File: src/rtl/uart_tx_scheduler.sv
// Round-robin packet arbiter feeding a single uart_tx through its send/done handshake.
// Grant is held until the packet's last byte completes or the mid-packet idle timeout fires.
module uart_tx_scheduler #(
   parameter int unsigned NUM_CH  = 4,
   parameter bit          TAG_EN  = 1'b1,
   parameter logic [15:0] TIMEOUT = 16'd1000
) (
   input  logic                  clk,
   input  logic                  rst_n,
   input  logic [NUM_CH-1:0]     req_valid,
   input  logic [8*NUM_CH-1:0]   req_data,
   input  logic [NUM_CH-1:0]     req_last,
   output logic [NUM_CH-1:0]     req_ready,
   output logic [NUM_CH-1:0]     grant,
   output logic                  tx_send,
   output logic [7:0]            tx_data,
   input  logic                  tx_done,
   output logic                  pkt_done,
   output logic                  timeout_flag
);

   localparam int unsigned IDX_W = $clog2(NUM_CH);
   localparam int unsigned CNT_W = 16;

   typedef enum logic [1:0] {
      S_IDLE      = 2'd0,
      S_TAG_WAIT  = 2'd1,
      S_DATA      = 2'd2,
      S_DATA_WAIT = 2'd3
   } state_t;

   state_t             r_state, w_state_n;
   logic [NUM_CH-1:0]  r_grant, w_grant_n;
   logic [IDX_W-1:0]   r_gidx, w_gidx_n;
   logic [IDX_W-1:0]   r_rr_ptr, w_rr_ptr_n;
   logic               r_last, w_last_n;
   logic               r_tx_send, w_tx_send_n;
   logic [7:0]         r_tx_data, w_tx_data_n;
   logic               r_pkt_done, w_pkt_done_n;
   logic               r_timeout, w_timeout_n;
   logic [CNT_W-1:0]   r_cnt, w_cnt_n;

   logic               w_any;
   logic [IDX_W-1:0]   w_pick;

   // Channel index base+off, wrapped modulo NUM_CH.
   function automatic logic [IDX_W-1:0] rr_idx(input logic [IDX_W-1:0] base,
                                               input int unsigned      off);
      int unsigned s;
      s = (32'(base) + off) % NUM_CH;
      return IDX_W'(s);
   endfunction

   // First valid channel after the last owner, with wrap-around.
   always_comb begin
      w_any  = 1'b0;
      w_pick = '0;
      for (int unsigned i = 1; i <= NUM_CH; i++) begin
         if (!w_any && req_valid[rr_idx(r_rr_ptr, i)]) begin
            w_any  = 1'b1;
            w_pick = rr_idx(r_rr_ptr, i);
         end
      end
   end

   always_ff @(posedge clk) begin
      if (!rst_n) begin
         r_state    <= S_IDLE;
         r_grant    <= '0;
         r_gidx     <= '0;
         r_rr_ptr   <= IDX_W'(NUM_CH - 1);
         r_last     <= 1'b0;
         r_tx_send  <= 1'b0;
         r_tx_data  <= 8'h00;
         r_pkt_done <= 1'b0;
         r_timeout  <= 1'b0;
         r_cnt      <= '0;
      end else begin
         r_state    <= w_state_n;
         r_grant    <= w_grant_n;
         r_gidx     <= w_gidx_n;
         r_rr_ptr   <= w_rr_ptr_n;
         r_last     <= w_last_n;
         r_tx_send  <= w_tx_send_n;
         r_tx_data  <= w_tx_data_n;
         r_pkt_done <= w_pkt_done_n;
         r_timeout  <= w_timeout_n;
         r_cnt      <= w_cnt_n;
      end
   end

   always_comb begin
      w_state_n    = r_state;
      w_grant_n    = r_grant;
      w_gidx_n     = r_gidx;
      w_rr_ptr_n   = r_rr_ptr;
      w_last_n     = r_last;
      w_tx_send_n  = 1'b0;
      w_tx_data_n  = r_tx_data;
      w_pkt_done_n = 1'b0;
      w_timeout_n  = 1'b0;
      w_cnt_n      = r_cnt;

      case (r_state)
         S_IDLE: begin
            w_cnt_n = '0;
            if (w_any) begin
               w_grant_n = NUM_CH'(1) << w_pick;
               w_gidx_n  = w_pick;
               if (TAG_EN) begin
                  w_tx_send_n = 1'b1;
                  w_tx_data_n = 8'hA0 | 8'(w_pick);
                  w_state_n   = S_TAG_WAIT;
               end else begin
                  w_state_n = S_DATA;
               end
            end
         end
         S_TAG_WAIT: begin
            if (tx_done) w_state_n = S_DATA;
         end
         S_DATA: begin
            // ready equals grant here, so valid of the owner alone means a transfer
            if (req_valid[r_gidx]) begin
               w_tx_send_n = 1'b1;
               w_tx_data_n = req_data[{r_gidx, 3'b000} +: 8];
               w_last_n    = req_last[r_gidx];
               w_cnt_n     = '0;
               w_state_n   = S_DATA_WAIT;
            end else if (TIMEOUT != 16'd0) begin
               if (r_cnt + 16'd1 == TIMEOUT) begin
                  w_timeout_n = 1'b1;
                  w_rr_ptr_n  = r_gidx;
                  w_grant_n   = '0;
                  w_cnt_n     = '0;
                  w_state_n   = S_IDLE;
               end else begin
                  w_cnt_n = r_cnt + 16'd1;
               end
            end
         end
         S_DATA_WAIT: begin
            if (tx_done) begin
               if (r_last) begin
                  w_pkt_done_n = 1'b1;
                  w_rr_ptr_n   = r_gidx;
                  w_grant_n    = '0;
                  w_state_n    = S_IDLE;
               end else begin
                  w_state_n = S_DATA;
               end
            end
         end
         default: w_state_n = S_IDLE;
      endcase
   end

   assign req_ready    = (r_state == S_DATA) ? r_grant : '0;
   assign grant        = r_grant;
   assign tx_send      = r_tx_send;
   assign tx_data      = r_tx_data;
   assign pkt_done     = r_pkt_done;
   assign timeout_flag = r_timeout;

endmodule

File: config.mk
export PLATFORM = asap7
export DESIGN_NAME = uart_tx_scheduler
export DESIGN_NICKNAME = d
export VERILOG_FILES = /design/src/rtl/uart_tx_scheduler.sv
export SDC_FILE = /design/constraint.sdc
export NUM_CORES = 1
export LEC_CHECK = 0
export BUFFER_PORTS_ARGS = -buffer_cell BUFx2_ASAP7_75t_R
export CAP_MARGIN = 20
export CORE_ASPECT_RATIO = 1.25
export CORE_MARGIN = 1.2
export CORE_UTILIZATION = 50
export CORNER = TC
export CTS_CLUSTER_DIAMETER = 20
export DETAILED_ROUTE_END_ITERATION = 8
export GPL_ROUTABILITY_DRIVEN = 1
export PLACE_DENSITY = 0.78
export SYNTH_ARGS = -nofsm -noshare
export SYNTH_HDL_FRONTEND = slang
export SYNTH_SLANG_ARGS = --single-unit
File: constraint.sdc
# times in ps, capacitances in fF
create_clock -name clk -period 300 [get_ports clk]
set_input_delay 15 -clock clk [delete_from_list [all_inputs] [get_ports clk]]
set_output_delay 15 -clock clk [all_outputs]
set_load 1 [all_outputs]
---- Word level (Yosys, flattened, before mapping) ----
Index checks and enable logic that the tools add are counted.
operators by class
  $add $sub $neg .......................... 5
  order comparisons ....................... 5
  equal/unequal tests ..................... 12
  shift-type cells ........................ 2
  mux-type cells .......................... 50
  bitwise logic cells ..................... 2
  reduce and logical (&&, ||, !) cells .... 18
operator list
  operator                 number
  $mux W16                 2
  $pmux W16 S2             1
  $shiftx A32 B6 Y8        1
  $mux W2                  14
  $mux W4                  6
  $add A16 B1 Y16 const B  1
  $eq A16 B10 Y1 const B   1
  $mux W8                  2
  $pmux W8 S2              1
  $lt A2 B3 Y1 const B     5
  $mux W1                  14
  $ne A2 B2 Y1 const B     7
  $bmux W1 S2              6
  $pmux W4 S3              1
  $pmux W2 S4              1
  $reduce_and A3 Y1        2
  $reduce_and A6 Y1        1
  $reduce_and A5 Y1        1
  $add A2 B1 Y2 const B    2
  $add A2 B2 Y2 const B    2
  $eq A2 B2 Y1 const B     2
  $pmux W2 S2              1
  $reduce_and A2 Y1        2
  $reduce_and A4 Y1        1
  11 further kinds         17
storage, ports and cells
  register bits ........................... 38
  input bits .............................. 43
  logic and storage cells ................. 104

---- Logic depth before layout (Yosys ltp) ----
Gate-level depths: netlist of run 1.
  depth in word-level cells ............... 16
  depth in mapped cells ................... 8
  gate-level depth less buffers ........... 6

---- Worst setup path before layout of run 1 ----
OpenSTA, ideal clock, no wires.
  kind .................................... register -> register
  start point ............................. register r_cnt[2]
  end point ............................... register r_rr_ptr[0]
  arrival ................................. 326.7 ps
  required time ........................... 282.3 ps
  path slack .............................. -44.5 ps
  cell stages (with the launch flop) ...... 7
  clock period less this slack ............ 344.5 ps
  cell sequence ........................... DFFHQNx1 OR5x1 OR4x1 OR5x1 AOI211x1 AO211x2 OA21x2
on the way
  longest elaborated chain between the ends .. 4
RTL lines
  item                         RTL line  source
  from (decl)                  41        logic [CNT_W-1:0] r_cnt, w_cnt_n;
  from (signal assigned)       88        r_cnt <= w_cnt_n;
  $add A16 B1 Y16              131       if (r_cnt + 16'd1 == TIMEOUT) begin
  $eq A16 B10 Y1               131
  $ne A2 B2 Y1 (no line)       n/a
  $reduce_and A5 Y1 (no line)  n/a
  to (signal assigned)         71        r_rr_ptr <= IDX_W'(NUM_CH - 1);
  to (signal assigned)         82        r_rr_ptr <= w_rr_ptr_n;
  to (decl)                    35        logic [IDX_W-1:0] r_rr_ptr, w_rr_ptr_n;
Every way passes these cells.
A chain may end at the register's enable or synchronous reset.

---- Worst setup path in the final report of run 1 ----
  start point ............................. register r_cnt[6]
  end point ............................... register r_grant[3] (netlist: grant[3])
on the way
  longest elaborated chain between the ends .. 4
RTL lines
  item                         RTL line  source
  $add A16 B1 Y16              131
  $eq A16 B10 Y1               131
  $ne A2 B2 Y1 (no line)       n/a
  $reduce_and A6 Y1 (no line)  n/a
  to (signal assigned)         80        r_grant <= w_grant_n;
  to (decl)                    33        logic [NUM_CH-1:0] r_grant, w_grant_n;
Every way passes these cells.

==> results.sh, run 1 <==
export IMPL_synthesis_instances=319
export IMPL_start_util=0.525
export IMPL_synth_avg_cell_area_um2=0.115
export IMPL_path_buf_inv=0
export IMPL_worstSetupPathType="register to register"
export IMPL_grt_max_degree=33
export IMPL_die_width_um=10.1
export IMPL_max_stage_delay_ps=60
export IMPL_synth_compound_area_frac=0.247
export IMPL_cp_start_kind="register"
export IMPL_use_m3=0.173
export IMPL_synth_largest_area_cell="DFFHQNx1"
export IMPL_globalplace_congestion=0.611
export IMPL_synth_adder_area_share=0
export IMPL_hold_class="primary input to register"
export IMPL_rr_worst_depth=6
export IMPL_placed_cells=466
export IMPL_ys_seq_elements=38
export IMPL_finish_instance_area_um2=46.5
export IMPL_finalNonFillerCells=481
export IMPL_fillers=386
export IMPL_wl_per_cell_um=1.60
export IMPL_die_y_um=12.0
export IMPL_period_share=1.07
export IMPL_drc=0
export IMPL_setup_ws_ps=-20.5
export IMPL_port_buffers=61
export IMPL_die_area_um2=120
export IMPL_setup_worst_path_end_class="register"
export IMPL_cts_tree="done"
export IMPL_ff2ff_setup_slack_ps=-20
export IMPL_route_vias_total=3101
export IMPL_synth_simple_area_share=0.345
export IMPL_dp_hpwl_um=632
export IMPL_power_leakage_uw=0.0458
export IMPL_row_count=34
export IMPL_ant_nets=0
export IMPL_status="finished, violations left"
export IMPL_use_m2=0.156
export IMPL_hold_violations=0
export IMPL_holdWs_ps=2.26
export IMPL_fin_tns_setup_ps=-287
export IMPL_nets=455
export IMPL_powerDensity_mw_per_mm2=8330
export IMPL_clk_pin_slew_worst_paths_ps=36
export IMPL_cts_htree_levels=2
export IMPL_clkSinkCount=38
export IMPL_clk_latency_ps=53
export IMPL_path_max_fanout=5
export IMPL_worstPathArrival_ps=362
export IMPL_synthXorXnorAreaFrac=0.0219
export IMPL_cts_buffer_depth=2
export IMPL_setup_violations=18
export IMPL_hp_start="tx_done"
export IMPL_syn_area_um2=36.7
export IMPL_ir_drop_mv=2.33
export IMPL_maxCapViolations=0
export IMPL_first_global_vias=3085
export IMPL_grt_ovfl_total=0
export IMPL_rsz0062_at_grt="yes"
export IMPL_placed_cell_area_um2=45.1
export IMPL_synth_fp_nets=362
export IMPL_drv_slew=0
export IMPL_worstReg2RegEnd="grant[3]$_SDFFE_PN0P_"
export IMPL_synth_warnings=1
export IMPL_violations="setup timing"
export IMPL_critical_path_startpoint="r_cnt[6]$_SDFFE_PN0P_"
export IMPL_cts_buffers=5
export IMPL_synth_distinct_cells=27
export IMPL_relSlewSlack=0.631
export IMPL_drtIter0Drc=70
export IMPL_cp_slowest_cell="DFFHQNx1"
export IMPL_worst_pin_slew_ps=118
export IMPL_grt_first_pass_wirelength_um=1290
export IMPL_synth_seq_area_share=0.302
export IMPL_layout_drive_gt1_share=0.475
export IMPL_clock_skew_ps=5.33
export IMPL_ios=62
export IMPL_grt_busiest_layer="M3"
export IMPL_hold_end="r_state[0]$_SDFFE_PN0P_"
export IMPL_yosys_area_top_type_share=0.302
export IMPL_crit_family="simple AND/OR/NAND/NOR gates"
export IMPL_fmax_mhz=3120
export IMPL_antennaDiodeCount=0
export IMPL_cp_cell_sequence="OR5x1 > OR4x1 > OR5x1 > AOI211x1 > OA211x2 > AO21x1"
export IMPL_firstDrtPassIters=4
export IMPL_path_common_cell="OR5x1"
export IMPL_cts_root_buf="BUFx2"
export IMPL_dp_slack_ps=-25.4
export IMPL_synth_comb_area_leader="simple AND/OR/NAND/NOR gates"
export IMPL_whs_path_depth=4
export IMPL_routed_wl_um=771
export IMPL_synth_area_leaders="DFFHQNx1 30%, AND2x2 7.4%, AO21x1 6.9%"
export IMPL_period_minus_slack_ps=320
export IMPL_track_usage=0.0790
export IMPL_rr_startpoint="r_cnt[6]$_SDFFE_PN0P_"
export IMPL_routed_via_density=6.45
export IMPL_required_ps=341
export IMPL_m4_usage=0.0203
export IMPL_syn2layout_area_growth_pct=26.6
export IMPL_fp_coreArea_um2=69.9
kinds of logic (layout without fill, tap and decap cells):
logic type | Yosys count | in the layout
AO/OA/AOI/OAI | 82 | 82
flip-flops | 38 | 38
AND/OR/NAND/NOR | 136 | 136
XOR/XNOR | 5 | 5
buffers and inverters | 58 | 152
worst max path at each step:
stage	to	slack, ps	cells after the start
floorplan	r_rr_ptr[0]$_SDFFE_PN1P_	-42	6
detailed placement	grant[3]$_SDFFE_PN0P_	-25	6
global route	grant[3]$_SDFFE_PN0P_	-30	6
CTS	grant[3]$_SDFFE_PN0P_	-18	6
global placement	grant[3]$_SDFFE_PN0P_	-20	6
finish	grant[3]$_SDFFE_PN0P_	-20	6
cells in the mapped netlist:
library cell	number
BUFx2	18
AND2x2	31
OR4x1	4
XOR2x2	2
AOI211x1	3
OR3x1	18
OA211x2	19
INVx1	40
NAND3x1	2
AO22x1	1
AND3x1	26
NOR3x1	2
AO21x1	29
DFFHQNx1	38
AOI21x1	1
OA21x2	17
NOR2x1	4
OAI21x1	4
AO32x1	3
OR5x1	6
AND5x1	2
AO211x2	3
NAND2x1	21
AO221x1	2
OR2x2	7
XNOR2x2	3
AND4x1	13
registers in the layout, indices dropped and copies added (netlist names):
register / cells
r_state: 2
r_gidx: 2
tx_send: 1
pkt_done: 1
r_rr_ptr: 2
timeout_flag: 1
tx_data: 8
r_cnt: 16
grant: 4
r_last: 1
report_power, final:
group	internal (uW)	leakage [uW]	switching, uW	total (uW)
Sequential	162	0.00840	4.37	167
Clock	40.2	0.000853	48.8	89.0
Combinational	69.3	0.0365	62.0	131
worst register-to-register path, stage by stage (launching register included):
cell      delay (ps)
DFFHQNx1          60
OR5x1             54
OR4x1             46
OR5x1             52
AOI211x1          39
OA211x2           41
AO21x1            17
layout by cell type, fill, tap and decap left out, types with 3 or more instances in the layout:
master and instances:
BUFx2 68, BUFx3 40, INVx1 39, DFFHQNx1 38, AND2x2 31, AO21x1 28, AND3x1 26, NAND2x1 21
OA211x2 19, OR3x1 18, OA21x2 17, AND4x1 13, OR2x2 7, OR5x1 6, OR4x1 4, OAI21x1 4
NOR2x1 4, XNOR2x2 3, AOI211x1 3, AO211x2 3, AO32x1 3
final cells by class:
cell class	count	area (um^2)	area share
Tap cell	68	1.98	0.0427
Clock buffer	8	0.758	0.0163
Sequential cell	38	11.1	0.239
Multi-Input combinational cell	223	22.6	0.486
Inverter	40	1.76	0.0380
Timing Repair Buffer	104	8.31	0.179
stage by stage:
stage | utilization | power (uW)
after floorplan | - | 270
after global placement | 0.645 | 303
final | 0.665 | 387
after detailed placement | 0.645 | 305
after CTS | 0.663 | 387
after global routing | 0.665 | 399
metal layers:
| metal | wire (um) | vias to the layer above |
|---|---|---|
| M1 | - | 1308 |
| M2 | 275 | 1581 |
| M3 | 401 | 168 |
| M4 | 52 | 44 |
| M5 | 40 | 0 |
| M6 | 0 | 0 |
| M7 | 0 | - |
repair_timing:
| item | in CTS | in global routing |
|---|---|---|
| pin swaps | 16 | 9 |
| endpoints found under the hold margin | 1 | 0 |
| setup buffers | 5 | 1 |
| hold buffers | 1 | 0 |
| endpoints found under the setup margin | 22 | 21 |
| resized for setup | 1 | 0 |
| cloned | 0 | 0 |
Note: power is estimated with default switching activity, not from simulation.
==> run 2, diff against run 1 <==
RECOVER_POWER = 50   (was not set)
SKIP_LAST_GASP = 1   (was not set)
==> run 2 against run 1 <==
  * The run still ends with setup timing unresolved
  * Combinational power barely moved
  * Clock-buffer cell count unchanged
  * Global-route usage did not move
  * Critical path depth up 1
  * Worst hold slack got worse by 0.12 ps
  * Register-to-register slack about the same
  * Wire length up 0.13%
  * Via count is 1.2% higher
  * Non-clock buffer count is the same
  * Largest cell class unchanged
  * Highest routed layer unchanged
==> results.sh, run 2 (synthesis results as in run 1) <==
export IMPL_status="finished, violations left"
export IMPL_violations="setup timing"
export IMPL_clk_latency_ps=53
export IMPL_ff2ff_setup_slack_ps=-21
export IMPL_path_buf_inv=1
export IMPL_required_ps=342
export IMPL_fin_util=0.664
export IMPL_firstDrtPassIters=3
export IMPL_row_count=34
export IMPL_setup_violations=18
export IMPL_drv_slew=0
export IMPL_ios=62
export IMPL_fmax_mhz=3120
export IMPL_hp_start="tx_done"
export IMPL_placed_cells=466
export IMPL_layout_drive_gt1_share=0.475
export IMPL_worst_pin_slew_ps=118
export IMPL_m4_usage=0.0203
export IMPL_cp_start_kind="register"
export IMPL_power_leakage_uw=0.0457
export IMPL_relSlewSlack=0.632
export IMPL_die_area_um2=120
export IMPL_finalNonFillerCells=481
export IMPL_use_m2=0.156
export IMPL_fin_tns_setup_ps=-289
export IMPL_route_vias_total=3137
export IMPL_clk_pin_slew_worst_paths_ps=36
export IMPL_grt_first_pass_wirelength_um=1290
export IMPL_rr_startpoint="r_cnt[1]$_SDFFE_PN0P_"
export IMPL_track_usage=0.0790
export IMPL_total_power_uw=387
export IMPL_drtIter0Drc=58
export IMPL_start_util=0.525
export IMPL_drc=0
export IMPL_rr_worst_depth=7
export IMPL_period_minus_slack_ps=321
export IMPL_hold_end="r_state[0]$_SDFFE_PN0P_"
export IMPL_port_buffers=61
export IMPL_routed_wl_um=772
export IMPL_setup_ws_ps=-20.6
export IMPL_path_max_fanout=5
export IMPL_fp_coreArea_um2=69.9
export IMPL_clkSinkCount=38
export IMPL_hold_violations=0
export IMPL_whs_path_depth=4
export IMPL_worstSetupPathType="register to register"
export IMPL_die_y_um=12.0
export IMPL_antennaDiodeCount=0
export IMPL_ant_nets=0
export IMPL_cts_tree="done"
export IMPL_die_width_um=10.1
export IMPL_mostFrequentLayoutCell="BUFx2"
export IMPL_largest_reg_flops=16
export IMPL_clock_skew_ps=5.36
export IMPL_powerDensity_mw_per_mm2=8330
export IMPL_nets=455
export IMPL_cts_buffer_depth=2
export IMPL_first_global_vias=3085
export IMPL_cts_root_buf="BUFx2"
export IMPL_setup_worst_path_end_class="register"
export IMPL_path_common_cell="OR5x1"
export IMPL_hold_class="primary input to register"
export IMPL_wl_per_cell_um=1.60
export IMPL_cp_cell_sequence="BUFx3 > OR3x1 > OR5x1 > OR5x1 > AOI211x1 > OA211x2 > AO21x1"
export IMPL_globalplace_congestion=0.611
export IMPL_maxCapViolations=0
export IMPL_cts_htree_levels=2
export IMPL_dp_hpwl_um=632
export IMPL_worstReg2RegEnd="grant[3]$_SDFFE_PN0P_"
export IMPL_grt_busiest_layer="M3"
export IMPL_dp_slack_ps=-25.4
export IMPL_crit_family="simple AND/OR/NAND/NOR gates"
export IMPL_period_share=1.07
export IMPL_regMostFlops="r_cnt"
export IMPL_fillers=387
export IMPL_grt_max_degree=33
export IMPL_worstPathArrival_ps=362
export IMPL_ir_drop_mv=2.34
export IMPL_final_cell_mix="69 x BUFx2, 39 x INVx1, 39 x BUFx3, 38 x DFFHQNx1, 31 x AND2x2"
export IMPL_rsz0062_at_grt="yes"
export IMPL_routed_via_density=6.52
export IMPL_max_stage_delay_ps=59
export IMPL_cp_slowest_cell="DFFHQNx1"
export IMPL_cts_buffers=5
export IMPL_grt_ovfl_total=0
export IMPL_use_m3=0.173
export IMPL_syn2layout_area_growth_pct=26.6
-- run 2: power breakdown --
part,total [uW],internal (uW),switching (uW)
clock,89.1,40.2,48.9
sequential,167,162,4.34
combinational,131,69.0,62.2
total,387,271,115
-- run 2: final cells by class --
class | instances | area, um^2 | share of cell area
Sequential cell | 38 | 11.1 | 0.239
Tap cell | 68 | 1.98 | 0.0427
Timing Repair Buffer | 104 | 8.30 | 0.179
Clock buffer | 8 | 0.758 | 0.0163
Inverter | 40 | 1.76 | 0.0380
Multi-Input combinational cell | 223 | 22.6 | 0.486
-- run 2: what timing repair did --
item / 4_1_cts / 5_1_grt
endpoints found under the hold margin: 1 / 0
cloned: 0 / 0
hold buffers: 1 / 0
resized for setup: 1 / 0
setup buffers: 5 / 1
pin swaps: 15 / 8
setup endpoints to repair: 22 / 21
-- run 2: worst max-delay path by stage --
| stage | startpoint | endpoint | slack (ps) | cells after the start |
|---|---|---|---|---|
| after floorplan | r_cnt[2]$_SDFFE_PN0P_ | r_rr_ptr[0]$_SDFFE_PN1P_ | -42 | 6 |
| after global placement | r_cnt[2]$_SDFFE_PN0P_ | grant[3]$_SDFFE_PN0P_ | -20 | 6 |
| after detailed placement | r_cnt[2]$_SDFFE_PN0P_ | grant[3]$_SDFFE_PN0P_ | -25 | 6 |
| after CTS | r_cnt[0]$_SDFFE_PN0P_ | grant[3]$_SDFFE_PN0P_ | -18 | 6 |
| after global routing | r_cnt[6]$_SDFFE_PN0P_ | grant[3]$_SDFFE_PN0P_ | -30 | 6 |
| final | r_cnt[1]$_SDFFE_PN0P_ | grant[3]$_SDFFE_PN0P_ | -21 | 7 |
-- run 2: per-stage QoR --
stage / hold slack, ps / cell area (um^2)
final: 2.14 / 46.4
after global routing: 0.165 / 46.4
after CTS: 1.71 / 46.4
after detailed placement: 48.4 / 45.1
after global placement: 46.3 / 45.1
after floorplan: 25.0 / 36.7
-- run 2: worst register-to-register path: stages (launching register included) --
cell and delay (ps):
DFFHQNx1 59, BUFx3 26, OR3x1 29, OR5x1 46, OR5x1 54, AOI211x1 38
OA211x2 41, AO21x1 17
-- run 2: layer usage --
metal / vias to the layer above / routed length, um
M4: 42 / 49
M7: - / 0
M2: 1627 / 279
M5: 0 / 39
M3: 160 / 404
M6: 0 / 0
M1: 1308 / -
==> run 3, diff against run 2 <==
BUFFER_PORTS_ARGS = not set   (was -buffer_cell BUFx2_ASAP7_75t_R)
CORE_UTILIZATION = 57   (was 50)
DONT_BUFFER_PORTS = 1   (was not set)
==> run 3 against run 2 <==
  * The run still ends with setup timing unresolved
  * Power fell by 0.30%
  * Global-route usage rose by 1.2 points
  * Clock skew is 0.48 ps higher
  * Via count fell by 1.1%
  * Fmax up 0.60%
  * Sequential share of layout area grew 1.4 points
  * Worst hold slack better by 3.6 ps
  * Wire length is 1.8% higher
  * Clock power rose by 10%
  * First-iteration DRC count increased by 22%
  * Critical path type unchanged
==> results.sh, run 3 (synthesis results as in run 1) <==
export IMPL_required_ps=345
export IMPL_die_width_um=9.58
export IMPL_rr_worst_depth=6
export IMPL_ir_drop_mv=2.57
export IMPL_rr_startpoint="r_cnt[2]$_SDFFE_PN0P_"
export IMPL_placed_cell_area_um2=40.1
export IMPL_cts_buffer_depth=2
export IMPL_mostFrequentLayoutCell="BUFx2"
export IMPL_ff2ff_setup_slack_ps=-19
export IMPL_maxCapViolations=0
export IMPL_period_minus_slack_ps=319
export IMPL_power_leakage_uw=0.0438
export IMPL_path_max_fanout=4
export IMPL_grt_first_pass_wirelength_um=1270
export IMPL_port_buffers=0
export IMPL_hold_class="primary input to register"
export IMPL_largest_reg_flops=16
export IMPL_clock_skew_ps=5.85
export IMPL_setup_violations=18
export IMPL_firstDrtPassIters=4
export IMPL_track_usage=0.0909
export IMPL_routed_wl_um=786
export IMPL_route_vias_total=3104
export IMPL_violations="setup timing"
export IMPL_regMostFlops="r_cnt"
export IMPL_finish_instance_area_um2=44.0
export IMPL_cts_tree="done"
export IMPL_crit_end="r_rr_ptr[0]$_SDFFE_PN1P_"
export IMPL_dp_hpwl_um=574
export IMPL_final_cell_mix="40 x BUFx2, 39 x INVx1, 37 x DFFHQNx1, 36 x BUFx3, 31 x AND2x2"
export IMPL_setup_worst_path_end_class="register"
export IMPL_antennaDiodeCount=0
export IMPL_globalplace_congestion=0.546
export IMPL_grt_ovfl_total=0
export IMPL_fillers=324
export IMPL_holdWs_ps=5.78
export IMPL_grt_max_degree=52
export IMPL_powerDensity_mw_per_mm2=8770
export IMPL_drc=0
export IMPL_rsz0062_at_grt="yes"
export IMPL_cts_root_buf="BUFx2"
export IMPL_fp_coreArea_um2=61.6
export IMPL_hp_start="rst_n"
export IMPL_drtIter0Drc=71
export IMPL_worst_pin_slew_ps=105
export IMPL_total_power_uw=386
export IMPL_start_util=0.596
export IMPL_ant_nets=0
export IMPL_period_share=1.06
export IMPL_layout_drive_gt1_share=0.436
export IMPL_hold_violations=0
export IMPL_status="finished, violations left"
export IMPL_relSlewSlack=0.672
export IMPL_first_global_vias=2895
export IMPL_cts_htree_levels=2
export IMPL_clkSinkCount=38
export IMPL_clk_pin_slew_worst_paths_ps=38
export IMPL_routed_via_density=6.98
export IMPL_wl_per_cell_um=1.77
export IMPL_die_area_um2=109
export IMPL_drv_slew=0
export IMPL_syn2layout_area_growth_pct=20.0
export IMPL_critical_path_startpoint="r_cnt[2]$_SDFFE_PN0P_"
export IMPL_worstSetupPathType="register to register"
export IMPL_cp_start_kind="register"
export IMPL_setup_ws_ps=-18.7
export IMPL_die_y_um=11.4
export IMPL_nets=423
export IMPL_fmax_mhz=3140
export IMPL_cts_buffers=5
export IMPL_worstReg2RegEnd="r_rr_ptr[0]$_SDFFE_PN1P_"
export IMPL_row_count=32
export IMPL_ios=62
export IMPL_worstPathArrival_ps=364
export IMPL_clk_latency_ps=55
[run 3: timing repair]
item,in CTS,in global routing
resized for setup,1,3
hold buffers,35,1
setup endpoints to repair,21,28
endpoints found under the hold margin,38,26
setup buffers,3,1
pin swaps,16,20
[run 3: metrics by stage]
step / util / std cells / worst slack, ps / TNS [ps]
after floorplan: - / 319 / -42.1 / -531
after global placement: 0.652 / 398 / -10.3 / -135
after detailed placement: 0.652 / 398 / -18.3 / -241
after CTS: 0.711 / 444 / -16.5 / -193
after global routing: 0.714 / 445 / -26.9 / -352
final: 0.714 / 445 / -18.7 / -236
[run 3: worst min path at each step]
| stage | slack [ps] | cells past startpoint | endpoint |
|---|---|---|---|
| finish | 6 | 4 | r_rr_ptr[0]$_SDFFE_PN1P_ |
| detailed placement | 22 | 1 | r_state[0]$_SDFFE_PN0P_ |
| floorplan | 25 | 2 | r_state[0]$_SDFFE_PN0P_ |
| CTS | -43 | 1 | r_cnt[10]$_SDFFE_PN0P_ |
| global placement | 21 | 1 | r_cnt[3]$_SDFFE_PN0P_ |
| global route | 2 | 3 | r_cnt[14]$_SDFFE_PN0P_ |
[run 3: per-layer routing]
| metal | track usage | vias up | routed length (um) |
|---|---|---|---|
| M1 | - | 1244 | - |
| M2 | 0.189 | 1605 | 268 |
| M3 | 0.182 | 217 | 382 |
| M4 | 0.0370 | 38 | 101 |
| M5 | 0.0341 | 0 | 34 |
| M6 | 0 | 0 | 0 |
| M7 | 0 | - | 0 |
[run 3: area by class of cell]
type	count	area [um^2]	share of cell area
well taps	64	1.87	0.0424
flip-flops and latches	38	11.1	0.252
clock buffers	7	0.773	0.0176
multi-input cells	223	22.6	0.514
clock inverters	1	0.0729	0.00166
repair buffers	72	5.82	0.132
inverters	40	1.76	0.0401
[run 3: report_power, final]
group	switching, uW	total [uW]	internal [uW]
Sequential	4.97	167	162
Combinational	58.2	120	61.9
Clock	52.2	98.3	46.2
[run 3: critical path, cell delays in order, from the launching register on]
cell,delay [ps]
DFFHQNx1,59
OR5x1,54
OR4x1,41
OR5x1,53
AOI211x1,40
AO211x2,38
OA21x2,22
